===== src/rtl/mem_port_arbiter.sv =====
`default_nettype none
// ==========================================================================
// mem_port_arbiter : round-robin sharing of one memory read port between two
//                    cache fill requesters, with a per-grant response watchdog.
// Revision: 1.0
// ==========================================================================
module mem_port_arbiter #(
  parameter int TIMEOUT = 64,
  parameter int WIDTH   = 32
) (
  input  logic             clock,
  input  logic             reset_n,
  input  logic             r0_enable,
  input  logic [WIDTH-1:0] r0_address,
  output logic             r0_data_valid,
  output logic [WIDTH-1:0] r0_data,
  output logic             r0_error,
  input  logic             r1_enable,
  input  logic [WIDTH-1:0] r1_address,
  output logic             r1_data_valid,
  output logic [WIDTH-1:0] r1_data,
  output logic             r1_error,
  output logic             mem_enable,
  output logic [WIDTH-1:0] mem_address,
  input  logic             mem_data_valid,
  input  logic [WIDTH-1:0] mem_data
);

  localparam int TIMER_W      = (TIMEOUT > 0) ? $clog2(TIMEOUT + 1) : 1;
  localparam int TIMER_LAST_I = (TIMEOUT > 0) ? TIMEOUT - 1 : 0;
  localparam int TIMER_MAX_I  = (TIMEOUT > 0) ? TIMEOUT : 0;
  localparam logic [TIMER_W-1:0] TIMER_LAST = TIMER_W'(TIMER_LAST_I);
  localparam logic [TIMER_W-1:0] TIMER_MAX  = TIMER_W'(TIMER_MAX_I);

  typedef enum logic [1:0] {
    IDLE = 2'd0,
    GNT0 = 2'd1,
    GNT1 = 2'd2
  } state_t;

  state_t             state;
  state_t             arb_next;
  logic               prio;
  logic [TIMER_W-1:0] timer;
  logic [WIDTH-1:0]   addr_q;

  logic owner;
  logic owner_en;
  logic rearb;
  logic arb_prio;
  logic abort;
  logic timeout_hit;

  generate
    if (TIMEOUT > 0) begin : g_watchdog
      assign timeout_hit = (timer == TIMER_LAST);
    end else begin : g_no_watchdog
      assign timeout_hit = 1'b0;
    end
  endgenerate

  assign owner    = (state == GNT1);
  assign owner_en = owner ? r1_enable : r0_enable;

  // Decide whether this edge re-arbitrates, and which prio the tie-break uses.
  always_comb begin
    rearb    = 1'b0;
    arb_prio = prio;
    abort    = 1'b0;
    case (state)
      IDLE: rearb = 1'b1;
      GNT0, GNT1: begin
        if (mem_data_valid) begin
          rearb    = 1'b1;
          arb_prio = ~owner;
        end else if (!owner_en) begin
          rearb = 1'b1;
        end else if (timeout_hit) begin
          rearb    = 1'b1;
          arb_prio = ~owner;
          abort    = 1'b1;
        end
      end
      default: rearb = 1'b1;
    endcase
  end

  always_comb begin
    arb_next = IDLE;
    if (r0_enable && r1_enable) begin
      arb_next = arb_prio ? GNT1 : GNT0;
    end else if (r0_enable) begin
      arb_next = GNT0;
    end else if (r1_enable) begin
      arb_next = GNT1;
    end
  end

  always_ff @(posedge clock) begin
    if (!reset_n) begin
      state      <= IDLE;
      prio       <= 1'b0;
      timer      <= '0;
      addr_q     <= '0;
      mem_enable <= 1'b0;
      r0_error   <= 1'b0;
      r1_error   <= 1'b0;
    end else begin
      r0_error <= abort && !owner;
      r1_error <= abort && owner;
      if (rearb) begin
        state      <= arb_next;
        prio       <= arb_prio;
        mem_enable <= (arb_next != IDLE);
        timer      <= '0;
        if (arb_next == GNT0) begin
          addr_q <= r0_address;
        end else if (arb_next == GNT1) begin
          addr_q <= r1_address;
        end
      end else if (timer != TIMER_MAX) begin
        timer <= timer + TIMER_W'(1);
      end
    end
  end

  // Data is shared; only the valid strobe is steered to the granted requester.
  assign mem_address   = addr_q;
  assign r0_data       = mem_data;
  assign r1_data       = mem_data;
  assign r0_data_valid = mem_data_valid && r0_enable && (state == GNT0);
  assign r1_data_valid = mem_data_valid && r1_enable && (state == GNT1);

endmodule
`default_nettype wire


===== config.mk =====
export PLATFORM = ihp-sg13g2
export DESIGN_NAME = mem_port_arbiter
export DESIGN_NICKNAME = d
export VERILOG_FILES = /design/src/rtl/mem_port_arbiter.sv
export SDC_FILE = /design/constraint.sdc
export NUM_CORES = 1
export LEC_CHECK = 0
export ABC_AREA = 1
export ABC_CLOCK_PERIOD_IN_PS = 3960
export BUFFER_PORTS_ARGS = -buffer_cell sg13g2_buf_2
export CAP_MARGIN = 20
export CORE_MARGIN = 17
export CORE_UTILIZATION = 49
export DETAILED_ROUTE_END_ITERATION = 12
export PLACE_DENSITY = 0.88
export SETUP_SLACK_MARGIN = 0.4
export SLEW_MARGIN = 20
export SYNTH_ARGS = -nofsm -noshare
export SYNTH_HDL_FRONTEND = slang
export SYNTH_SLANG_ARGS = --single-unit

===== constraint.sdc =====
create_clock -name clock -period 3.96 [get_ports clock]
set_input_delay 0.396 -clock clock [delete_from_list [all_inputs] [get_ports clock]]
set_output_delay 0.396 -clock clock [all_outputs]
set_load 0.02 [all_outputs]

---- Word-level counts from Yosys, hierarchy flattened ----
Cells that the tools add are included.
storage, ports and cells
  flip-flop bits (word level) ............. 45
  bits in latches ......................... 0
  memory bits (writable) .................. 0
  bits in read-only memories .............. 0
  input bits .............................. 101
  word-level logic and storage cells ...... 47
  memories kept ........................... 0
operators by class
  add/sub/neg operators ................... 1
  $mul .................................... 0
  div/mod/pow operators ................... 0
  order comparisons ....................... 0
  equal/unequal tests ..................... 6
  shifts and indexed selects .............. 0
  mux-type cells .......................... 18
  bitwise logic cells ..................... 2
  reduce and logical (&&, ||, !) cells .... 13
operators by type and width
  kind                                            count
  two-way mux 32 bit                              2
  two-way mux 1 bit                               12
  two-way mux 2 bit                               4
  adder 7 x 1 -> 7 bit (second input constant)    1
  == test 7 x 6 -> 1 bit (second input constant)  1
  logical AND 1 bit                               7
  != test 7 bit (second input constant)           1
  == test 2 x 1 -> 1 bit (second input constant)  2
  == test 2 bit (second input constant)           2
  nonzero test 2 bit                              2
  OR reduction 2 bit                              2
  NOT 1 bit                                       2
  AND reduction 2 bit                             1
  zero test 1 bit                                 1

---- Depth between registers and ports, before layout ----
Gate-level depths: netlist (run 1).
  depth after elaboration ................. 11
  mapped depth ............................ 16
  gate-level depth less buffers ........... 14

---- Worst setup path before layout (run 1) ----
No wires, ideal clock.
  kind .................................... input to register
  from .................................... input r1_enable
  to ...................................... register addr_q[22] (netlist: mem_address[22])
  library setup time ...................... 118 ps
  arrival ................................. 1350 ps
  required time ........................... 3842 ps
  path slack .............................. 2492 ps
  stages .................................. 13
  path buffers ............................ 2
  cells stage by stage .................... nand3_1 > nand2_1 > nand4_1 > nand2_2 > nand2_2 > nand3_1 > buf_4 > nand2_2 > buf_8 > nand2_2 > nand2_1 > nor2b_1 > nor2b_1
on the way
  cells in the longest elaborated chain, start to end .. 9
ends and longest elaborated chain
  element                                                  RTL line  RTL
  from (decl)                                              18        input logic r1_enable,
  two-way mux 1 bit                                        63        assign owner_en = owner ? r1_enable : r0_enable;
  two-way mux 1 bit                                        76        end else if (!owner_en) begin
  two-way mux 1 bit                                        73        if (mem_data_valid) begin
  two-way mux 1 bit                                        70        case (state)
  two-way mux 2 bit                                        91        arb_next = arb_prio ? GNT1 : GNT0;
  two-way mux 2 bit                                        90        if (r0_enable && r1_enable) begin
  == test 2 x 1 -> 1 bit or == test 2 bit (tied branches)  116, 118
  nonzero test 2 bit (no source line)                      n/a
  AND reduction 2 bit (no source line)                     n/a
  to (signal assigned)                                     117       addr_q <= r0_address;
  to (signal assigned)                                     119       addr_q <= r1_address;
  to (decl)                                                45        logic [WIDTH-1:0] addr_q;
Parallel ways exist; a longest one is shown, timed or not.
A chain may end at the register's enable or synchronous reset.

---- Worst setup path in the final report (run 1) ----
  from .................................... register timer[0]
  to ...................................... register addr_q[29] (netlist: mem_address[29])
on the way
  cells in the longest elaborated chain, start to end .. 10
ends and longest elaborated chain
  element                                                  RTL line  RTL
  from (decl)                                              44        logic [TIMER_W-1:0] timer;
  from (signal assigned)                                   122       timer <= timer + TIMER_W'(1);
  == test 7 x 6 -> 1 bit (*)                               56        assign timeout_hit = (timer == TIMER_LAST);
  two-way mux 1 bit                                        78        end else if (timeout_hit) begin
  two-way mux 1 bit                                        76
  two-way mux 1 bit                                        73
  two-way mux 1 bit                                        70
  two-way mux 2 bit                                        91
  two-way mux 2 bit                                        90
  == test 2 x 1 -> 1 bit or == test 2 bit (tied branches)  116, 118
  nonzero test 2 bit (no source line)                      n/a
  AND reduction 2 bit (no source line)                     n/a
Every way passes the cells marked *; elsewhere a longest branch is shown, timed or not.

==> results of run 1 <==
-- layer usage --
| metal | vias to the layer above | part of all wire, % | track usage (%) |
|---|---|---|---|
| Metal2 | 1153 | 53 | 19.7 |
| Metal1 | 1397 | - | - |
| Metal4 | 0 | 1.9 | 0.0738 |
| Metal3 | 56 | 45 | 12.9 |
| Metal5 | - | 0 | 0 |
-- synth_stat cells, drive strengths merged --
cell    instances  area share [%]
a21oi          19             3.3
nor2b          45             7.9
and3            2            0.49
nor3            3            0.66
o21ai          22             3.8
tiehi           1            0.14
xnor2           1            0.28
nor2           29             4.1
nand2          80              13
dfrbpq         45              42
inv            30             3.2
buf            85              13
nand3          38             6.6
nor4            1            0.21
nand2b          1            0.17
nand4           2            0.42
-- flip-flops by register name, indices dropped and copies added, names as in the netlist --
signal / count
prio: 1
r1_error: 1
state: 2
mem_enable: 1
mem_address: 32
r0_error: 1
timer: 7
-- power groups by stage --
stage	clock network, mW	logic (mW)	registers [mW]
floorplan	0	0.134	0.692
global placement	0	0.180	0.675
detailed placement	0	0.184	0.676
CTS	0.192	0.185	0.668
global route	0.209	0.206	0.670
finish	0.185	0.185	0.668
-- logic make-up after synthesis --
kind of cell              Yosys count  synth area share [%]
buffers and inverters             115                  16.4
DFF                                45                  42.5
AOI/OAI and AO/OA                  41                  7.17
and+or+nand+nor                   201                  33.5
xor gates and xnor gates            1                 0.280
other                               1                 0.140
-- per-stage QoR --
stage / instance area, um^2 / power [mW]
floorplan: 5510 / 0.825
global placement: 5960 / 0.854
detailed placement: 5960 / 0.860
CTS: 6110 / 1.05
global route: 6110 / 1.09
finish: 6110 / 1.04
-- worst max-delay path, cell delays in order, from the launching register on --
cell and delay (ns):
dfrbpq_1 0.22, nand3_1 0.20, nor3_2 0.14, nand4_1 0.17
nand2_2 0.08, nand2_2 0.05, nand2_2 0.04, nand3_1 0.28
nand2_2 0.13, buf_1 0.20, buf_1 0.20, buf_1 0.22
buf_1 0.21, nand2_2 0.07, nand2_1 0.04, nor2b_1 0.04
nor2b_1 0.05
-- worst min path at each step --
stage | endpoint | slack, ns
final | timer[0] | 0.31
after global routing | mem_enable | 0.33
after CTS | timer[0] | 0.30
after detailed placement | timer[0] | 0.29
after global placement | timer[0] | 0.28
after floorplan | timer[0] | 0.26
-- area by class of cell --
| class | count | area share [%] |
|---|---|---|
| Sequential cell | 45 | 36.1 |
| Multi-Input combinational cell | 243 | 34.8 |
| Timing Repair Buffer | 131 | 18.7 |
| Tie cell | 45 | 5.35 |
| Inverter | 30 | 2.70 |
| Clock buffer | 9 | 2.14 |
| Clock inverter | 3 | 0.267 |
==> run metrics, run 1 <==
Critical Path End mem_address[29]; clock-pin transition on the worst setup and hold timing paths 0.05 ns; post-CTS sizing 0; Worst Hold Class reg -> reg; capture point of the worst reg-to-reg path mem_address[29]; Well-Tap Cells 0; total global routing overflow 0; number of slew-limit violations in the final report 0; number of buffers added by the clock tree synthesis step 9; flops & latches, synth 45; Post-Syn Instances 404; portion of total power attributed to the clock network 17.9%; element type at the critical path end flip-flop; wire length on Metal2 5740 um; Metal4 routed wirelength 199 um; setup repair after global routing missed its margin no; maximum fanout along the worst path 8; quantity of hold-fixing buffers added after cts 0; top library cells by usage in the layout, fill and taps aside 105 x buf_2, 55 x nand2_1, 45 x nor2b_1, 45 x dfrbpq_1, 45 x tiehi; nets 606; weighted congestion at the end of routability-driven global placement 0.561; Switching Fraction 20.9%; Final Non-Filler Cells 506; slew at the pin closest to its max-slew limit 0.451 ns; NetSw 0.217 mW; CTS tree done; Detailed Routing Iterations Pass 1 4; combinational fraction of design power 17.8%; Detail Route Antenna Nets 0; standard-cell row count 26; Metal3 wire len 4800 um; hold_sp timer[0]; Skew-Pair Late Insertion Delay 0.23 ns; Starting Density 51.6%; Min Hold Slack 0.308 ns; number of DRC violations after detailed-routing iteration 0 111; Vias/cell 5.15; Hold Crit Depth 1; DP Wirelength 8980 um; largest net degree at the start of global routing 9; number of sinks driven by the clock tree 45; H-tree depth 3; final clock skew 0.00529 ns; Max Freq 409 MHz; count of endpoints failing hold in the final timing report 0; Die X 137 um; sequential area share after synthesis 42.5%; Pleak 272 nW; total routing resource utilization after global routing 7.94%; ratio of cells with drive above 1 in the final layout 27.9%; fill cell instance count of the final layout 578; post-route clock period utilization 61.8%; clk root buf buf_4; Worst Path Arrival 2.55 ns; global-route wire length before repair 17100 um; post-synth design cell area 5190 um^2; pins over their fanout limit 0; critical path class reg -> reg; ANT cells 0; Avg Cell Area, Syn 12.8 um^2; worst setup slack before clock tree synthesis 1.38 ns; number of warnings issued by yosys 1; startpoint type of the worst setup path flip-flop; reg-to-reg setup timing slack 1.51 ns; number of global-route vias before repair 2794; Worst Reg-to-Reg Cells 16; DR vias 2606; summed negative setup slack over all endpoints 0 ns; power per standard cell area 170 nW/um^2; multi-input logic area 2120 um^2; count of pins on the block boundary 202; most common library cell in the layout ignoring fill and taps buf_2; Max-Cap Viols 0; Buffers on Ports 105; sequential cell area 2200 um^2; internal power component 0.821 mW; initial antenna violation count 0; Max rail drop VDD 1.83 mV; wire length reported by the detailed router 10700 um; endpoint required time on the critical path 4.07 ns; run status finished clean; Synth-to-Final Area Change 17.7%; final count of negative-setup-slack endpoints 0; Die Y 137 um; core region area 10000 um^2; average routed wire per standard cell 21.2 um; maximum buffer depth of the clock tree 2; post-CTS setup buffer count 0; crit path setup slack, layout 1.51 ns; beginning of the worst register-to-register path timer[0]; origin of the worst setup path timer[0]; post-synth cell types 22; number of design rule violations left after detail routing 0; worst-case headroom to the max-slew limit 82.0%; area of the die 18700 um^2; min cycle time layout 2.45 ns; placed insts 494; Core Util, Final 60.8%; share of total power in sequential cells 64.3%
(Power assumes the default switching activity.)
==> inputs of run 2 (changes only) <==
- ABC_CLOCK_PERIOD_IN_PS: 3960 -> 2150
- CORE_UTILIZATION: 49 -> 41
- PLACE_DENSITY: 0.88 -> 0.78
- clock period: 3.96 -> 2.15 ns (I/O delays scaled with it)
==> run 2 against run 1 <==
Compared with the run above:
- highest routed layer unchanged
- utilization fell by 9.8 points
- hold slack worse by 0.10 ns
- wire length is 3.3% higher
==> run metrics, run 2 (synthesis gave the netlist of run 1 again) <==
Starting Density 42.3% (-9.3 points); Hold Crit Depth 3 (+2); beginning of the worst register-to-register path timer[0]; Pleak 395 nW (+45%); NetSw 0.404 mW (+86%); setup repair after global routing missed its margin yes; crit-path max cell delay 0.21 ns (-0.07 ns); worst setup slack before clock tree synthesis 0.353 ns (-1.03 ns); Switching Fraction 21.0% (+0.065 points); Synth-to-Final Area Change 20.6%; portion of total power attributed to the clock network 17.9% (about the same); area of the die 21500 um^2 (+15%); maximum buffer depth of the clock tree 2 (unchanged); nets 621 (+2.5%); element type at the critical path end flip-flop; Worst Hold End state[1]; Metal4 routed wirelength 148 um (-26%); number of global-route vias before repair 2689 (-3.8%); critical path class reg -> reg; standard-cell row count 29 (+12%); endpoint required time on the critical path 2.26 ns (-1.81 ns); startpoint type of the worst setup path flip-flop; wire length on Metal2 5830 um (+1.7%); count of buffer and inverter cells on the critical path 2 (-2); Well-Tap Cells 0 (unchanged); clk root buf buf_4; cell-by-cell trace of the critical path nand3_1 > nor3_2 > nand4_1 > nand2_2 > nand2_2 > nand2_2 > nand3_1 > nand2_2 > buf_1 > buf_1 > nand2_2 > nand2_1 > nor2b_1 > nor2b_1; fill cell instance count of the final layout 783 (+35%); clock-pin transition on the worst setup and hold timing paths 0.05 ns (about the same); power per standard cell area 308 nW/um^2 (+81%); Metal3 wire len 5110 um (+6.5%); reg-to-reg setup timing slack 0.50 ns (-1.02 ns); number of sinks driven by the clock tree 45 (unchanged); Worst Path Arrival 1.77 ns (-0.78 ns); wire length reported by the detailed router 11100 um (+3.3%); ratio of cells with drive above 1 in the final layout 29.8% (+1.9 points); run status finished clean; weighted congestion at the end of routability-driven global placement 0.564 (+0.48%); share of total power in sequential cells 63.8% (-0.5 points); slew at the pin closest to its max-slew limit 0.244 ns (-0.207 ns); combinational fraction of design power 18.4% (+0.6 points); count of endpoints failing hold in the final timing report 0 (unchanged); DP Wirelength 9040 um (+0.63%); Buffers on Ports 105 (unchanged); top library cells by usage in the layout, fill and taps aside 116 x buf_2, 54 x nand2_1, 45 x nor2b_1, 45 x dfrbpq_1, 45 x tiehi; capture point of the worst reg-to-reg path mem_address[23]; number of DRC violations after detailed-routing iteration 0 106 (-4.5%); number of slew-limit violations in the final report 0 (unchanged); Max-Cap Viols 0 (unchanged); number of design rule violations left after detail routing 0 (unchanged); Skew-Pair Late Insertion Delay 0.23 ns (about the same); Worst Reg-to-Reg Cells 14 (-2); Max Freq 604 MHz (+48%); Detailed Routing Iterations Pass 1 4 (unchanged); ANT cells 0 (unchanged); H-tree depth 3 (unchanged); count of pins on the block boundary 202 (unchanged); number of flip-flops in the largest register 32 (unchanged); total global routing overflow 0 (unchanged); initial antenna violation count 0 (unchanged); final count of negative-setup-slack endpoints 0 (unchanged); CTS tree done; library cell appearing most often on the critical path nand2_2; Detail Route Antenna Nets 0 (unchanged); largest net degree at the start of global routing 9 (unchanged); CP top delay family simple AND/OR/NAND/NOR gates; number of buffers added by the clock tree synthesis step 9 (unchanged); post-route clock period utilization 77.0% (+15 points); worst-case headroom to the max-slew limit 90.3% (+8.2 points); average routed wire per standard cell 21.3 um (+0.31%); final clock skew 0.00389 ns (-0.00139 ns); maximum fanout along the worst path 5 (-3); Die Y 146 um (+7.0%); internal power component 1.52 mW (+86%); DR vias 2549 (-2.2%); total routing resource utilization after global routing 6.98% (-0.96 points); global-route wire length before repair 16800 um (-1.5%); crit path setup slack, layout 0.495 ns (-1.02 ns); most common library cell in the layout ignoring fill and taps buf_2; Max rail drop VDD 3.55 mV (+93%); pins over their fanout limit 0 (unchanged); slowest cell on the critical path dfrbpq_1; hold_sp r1_enable; Worst Hold Class in -> reg; core region area 12300 um^2 (+22%); Die X 146 um (+7.0%); min cycle time layout 1.65 ns (-0.790 ns); Vias/cell 4.89 (-5.0%); summed negative setup slack over all endpoints 0 ns (unchanged)
## run 2: cell count changes in the layout (fill, tap and decap cells not counted)
cell     previous run  this run
buf_2             105       116
buf_1              26        28
buf_4               9        11
nand2_1            55        54
nand2_2            25        26
## run 2: layer usage
layer   vias up  part of all wire (%)  GRT usage, %
Metal4        0                   1.3         0.151
Metal2     1094                    53          16.7
Metal1     1425                     -             -
Metal5        -                     0             0
Metal3       30                    46          11.6
## run 2: what timing repair did
action	CTS	global route
pin swaps	1	3
endpoints found under the setup margin	21	26
endpoints found under the hold margin	0	0
hold buffers	0	0
setup buffers	1	9
gates resized for setup	3	11
## run 2: worst reg2reg max path: stages (launching register included)
cell	delay (ns)
dfrbpq_1	0.21
nand3_1	0.12
nor3_2	0.15
nand4_1	0.19
nand2_2	0.07
nand2_2	0.05
nand2_2	0.04
nand3_1	0.12
nand2_2	0.10
buf_1	0.11
buf_1	0.17
nand2_2	0.07
nand2_1	0.04
nor2b_1	0.04
nor2b_1	0.05
## run 2: cell type report
class                      count  area (um^2)  area share, %
inverter                      30          165           2.64
sequential                    45         2200           35.2
clock buffer                   9          131           2.09
tie                           45          327           5.22
multi-input combinational    243         2130           34.0
timing repair buffer         146         1280           20.5
clock inverter                 3         16.3          0.261
## run 2: metrics by stage
| step | total power [mW] | cell area, um^2 | utilization, % | instances | hold WS (ns) |
|---|---|---|---|---|---|
| 2_1_floorplan | 1.52 | 5510 | - | 448 | 0.265 |
| 3_3_place_gp | 1.58 | 6000 | 48.9 | 499 | 0.277 |
| 3_5_place_dp | 1.59 | 6000 | 48.9 | 499 | 0.290 |
| 4_1_cts | 1.94 | 6160 | 50.2 | 512 | 0.192 |
| 5_1_grt | 2.02 | 6250 | 51.0 | 521 | 0.193 |
| 6_report | 1.93 | 6250 | 51.0 | 521 | 0.206 |
## run 2: worst max-delay path by stage
stage | from | end | depth (start not counted)
after floorplan | timer[0] | mem_address[22] | 13
after global placement | timer[0] | mem_address[21] | 12
after detailed placement | timer[0] | mem_address[30] | 12
after CTS | timer[0] | mem_address[14] | 13
after global routing | timer[0] | mem_address[28] | 14
final | timer[0] | mem_address[23] | 14
## run 2: power by group through the flow
stage	Combinational, mW	Sequential, mW	Clock, mW
finish	0.354	1.23	0.344
global route	0.394	1.23	0.393
CTS	0.347	1.23	0.361
detailed placement	0.344	1.24	0
global placement	0.338	1.24	0
floorplan	0.246	1.27	0
==> inputs of run 3 (changes only) <==
- ABC_CLOCK_PERIOD_IN_PS: 2150 -> 1400
- clock period: 2.15 -> 1.4 ns (I/O delays scaled with it)
==> run 3 against run 2 <==
Compared with the run above:
- the flow now finishes with violations (setup timing)
- sequential power grew 54%
- sequential share of layout area shrank 4.1 points
- design area grew 13%
- largest power group unchanged
- hold slack lost 0.063 ns
- combinational power grew 100%
- power grew 63%
- clock skew is essentially flat
- first-iteration DRC count grew 23%
- register-to-register slack lost 0.62 ns
- largest cell class is now multi-input combinational cells
- sequential cell count is the same
- critical path depth is the same
- die area is the same
==> run metrics, run 3 (synthesis gave the netlist of run 1 again) <==
pins over their fanout limit 0 (unchanged); total global routing overflow 0 (unchanged); Max Freq 656 MHz (+8.5%); endpoint required time on the critical path 1.51 ns (-0.75 ns); number of sinks driven by the clock tree 45 (unchanged); summed negative setup slack over all endpoints -2.73 ns (-2.73 ns); Pleak 371 nW (-6.3%); average routed wire per standard cell 21.9 um (+3.0%); maximum fanout along the worst path 8 (+3); Worst Path Arrival 1.64 ns (-0.13 ns); number of slew-limit violations in the final report 0 (unchanged); element type at the critical path end flip-flop; Core Util, Final 57.8% (+6.7 points); number of buffers added by the clock tree synthesis step 9 (unchanged); Synth-to-Final Area Change 36.5%; Starting Density 42.3% (unchanged); setup repair after global routing missed its margin yes; multi-input logic area 2280 um^2 (+7.4%); CTS tree done; fill cell instance count of the final layout 706 (-9.8%); library cell appearing most often on the critical path nand2_2; weighted congestion at the end of routability-driven global placement 0.544 (-3.4%); min cycle time layout 1.53 ns (-0.130 ns); core region area 12300 um^2 (unchanged); number of global-route vias before repair 2829 (+5.2%); standard-cell row count 29 (unchanged); area of the die 21500 um^2 (unchanged); cell-by-cell trace of the critical path nand3_1 > nor3_2 > nand4_1 > nand2_2 > nand2_2 > nand2_2 > nand3_1 > buf_2 > nand2_2 > buf_8 > buf_16 > nand2_2 > nor2b_2 > nor2_2; count of buffer and inverter cells on the critical path 3 (+1); power per standard cell area 443 nW/um^2 (+44%); Detailed Routing Iterations Pass 1 4 (unchanged); worst-case headroom to the max-slew limit 92.2% (+1.9 points); most common library cell in the layout ignoring fill and taps buf_2; Worst Reg-to-Reg Cells 14 (unchanged); startpoint type of the worst setup path flip-flop; DR vias 2750 (+7.9%); final clock skew 0.00417 ns (+0.000272 ns); failing checks setup timing; Skew-Pair Late Insertion Delay 0.23 ns (about the same); clock-pin transition on the worst setup and hold timing paths 0.05 ns (about the same); Vias/cell 4.96 (+1.5%); clk root buf buf_4; number of flip-flops in the largest register 32 (unchanged); DP Wirelength 9320 um (+3.2%); nets 654 (+5.3%); number of design rule violations left after detail routing 0 (unchanged); Max rail drop VDD 5.47 mV (+54%); Detail Route Antenna Nets 0 (unchanged); placed insts 520 (+4.2%); Crit. path cell count 14 (unchanged); Final Non-Filler Cells 554 (+6.3%); global-route wire length before repair 18100 um (+7.5%); maximum buffer depth of the clock tree 2 (unchanged); wire length reported by the detailed router 12100 um (+9.5%); top library cells by usage in the layout, fill and taps aside 112 x buf_2, 45 x nand2_2, 45 x tiehi, 45 x buf_1, 43 x dfrbpq_1; post-route clock period utilization 109% (+32 points); slew at the pin closest to its max-slew limit 0.196 ns (-0.0484 ns); ANT cells 0 (unchanged); crit path setup slack, layout -0.125 ns (-0.620 ns); Well-Tap Cells 0 (unchanged); quantity of hold-fixing buffers added after cts 0 (unchanged); final count of negative-setup-slack endpoints 35 (+35); run status finished, violations left; Max-Cap Viols 0 (unchanged); overall power consumption 3.14 mW (+63%); count of pins on the block boundary 202 (unchanged); Buffers on Ports 105 (unchanged); Die Y 146 um (unchanged); crit-path max cell delay 0.20 ns (about the same); H-tree depth 3 (unchanged); Worst Hold Class in -> reg; critical path class reg -> reg; total routing resource utilization after global routing 7.52% (+0.54 points); initial antenna violation count 0 (unchanged); sequential cell area 2210 um^2 (+0.16%); Die X 146 um (unchanged); count of endpoints failing hold in the final timing report 0 (unchanged); largest net degree at the start of global routing 9 (unchanged); slowest cell on the critical path nand4_1; Hold Crit Depth 4 (+1); number of DRC violations after detailed-routing iteration 0 130 (+23%); CP top delay family simple AND/OR/NAND/NOR gates; ratio of cells with drive above 1 in the final layout 39.2% (+9.4 points)
[run 3: changes by cell type in the layout (fill, tap and decap cells not counted), moves of 8 or more]
cell / previous run / this run
buf_8: 0 / 14
nand2_1: 54 / 35
nand2_2: 26 / 45
buf_1: 28 / 45
nor2_2: 0 / 8
nor2_1: 29 / 21
[run 3: layout make-up]
class / instances / area share, %
inverter: 30 / 2.43
clock inverter: 3 / 0.231
sequential: 45 / 31.2
timing repair buffer: 179 / 27.4
multi-input combinational: 243 / 32.3
clock buffer: 9 / 1.84
tie: 45 / 4.61
[run 3: power breakdown]
| part | switching (mW) | internal (mW) | total, mW |
|---|---|---|---|
| clock network | 0.297 | 0.243 | 0.541 |
| logic | 0.345 | 0.366 | 0.710 |
| registers | 0.0345 | 1.85 | 1.89 |
| total | 0.677 | 2.46 | 3.14 |
[run 3: layer usage]
| metal | part of all wire, % | GRT usage (%) | routed length [um] | vias up |
|---|---|---|---|---|
| Metal1 | - | - | - | 1496 |
| Metal2 | 55 | 18.7 | 6710 | 1201 |
| Metal3 | 43 | 12.1 | 5220 | 53 |
| Metal4 | 1.7 | 0.0215 | 210 | 0 |
| Metal5 | 0 | 0 | 0 | - |
[run 3: worst paths after layout]
kind,slack [ns],from,to
hold reg to reg,0.33,mem_enable,mem_enable
hold / removal,0.14,r0_address[1],mem_address[1]
setup reg to reg,-0.13,timer[0],mem_address[0]
setup / recovery,-0.13,timer[0],mem_address[0]
[run 3: per-stage QoR]
stage	cell area, um^2	setup WS (ns)	hold slack [ns]
after floorplan	5540	0.0376	0.242
after CTS	6790	0.000245	0.124
after global placement	6310	0.00104	0.280
after detailed placement	6310	-0.0851	0.280
final	7080	-0.125	0.143
after global routing	7080	-0.211	0.119
[run 3: worst reg2reg max path, stage delays in order (launching register included)]
cell and delay (ns):
dfrbpq_2 0.19, nand3_1 0.12, nor3_2 0.11, nand4_1 0.20, nand2_2 0.08, nand2_2 0.06, nand2_2 0.04, nand3_1 0.09
buf_2 0.11, nand2_2 0.04, buf_8 0.10, buf_16 0.09, nand2_2 0.05, nor2b_2 0.09, nor2_2 0.06
[run 3: timing repair]
action | 4_1_cts | 5_1_grt
hold endpoints to repair | 0 | 0
gates resized for setup | 31 | 38
pin swaps | 2 | 5
setup endpoints to repair | 45 | 47
setup buffers | 16 | 6
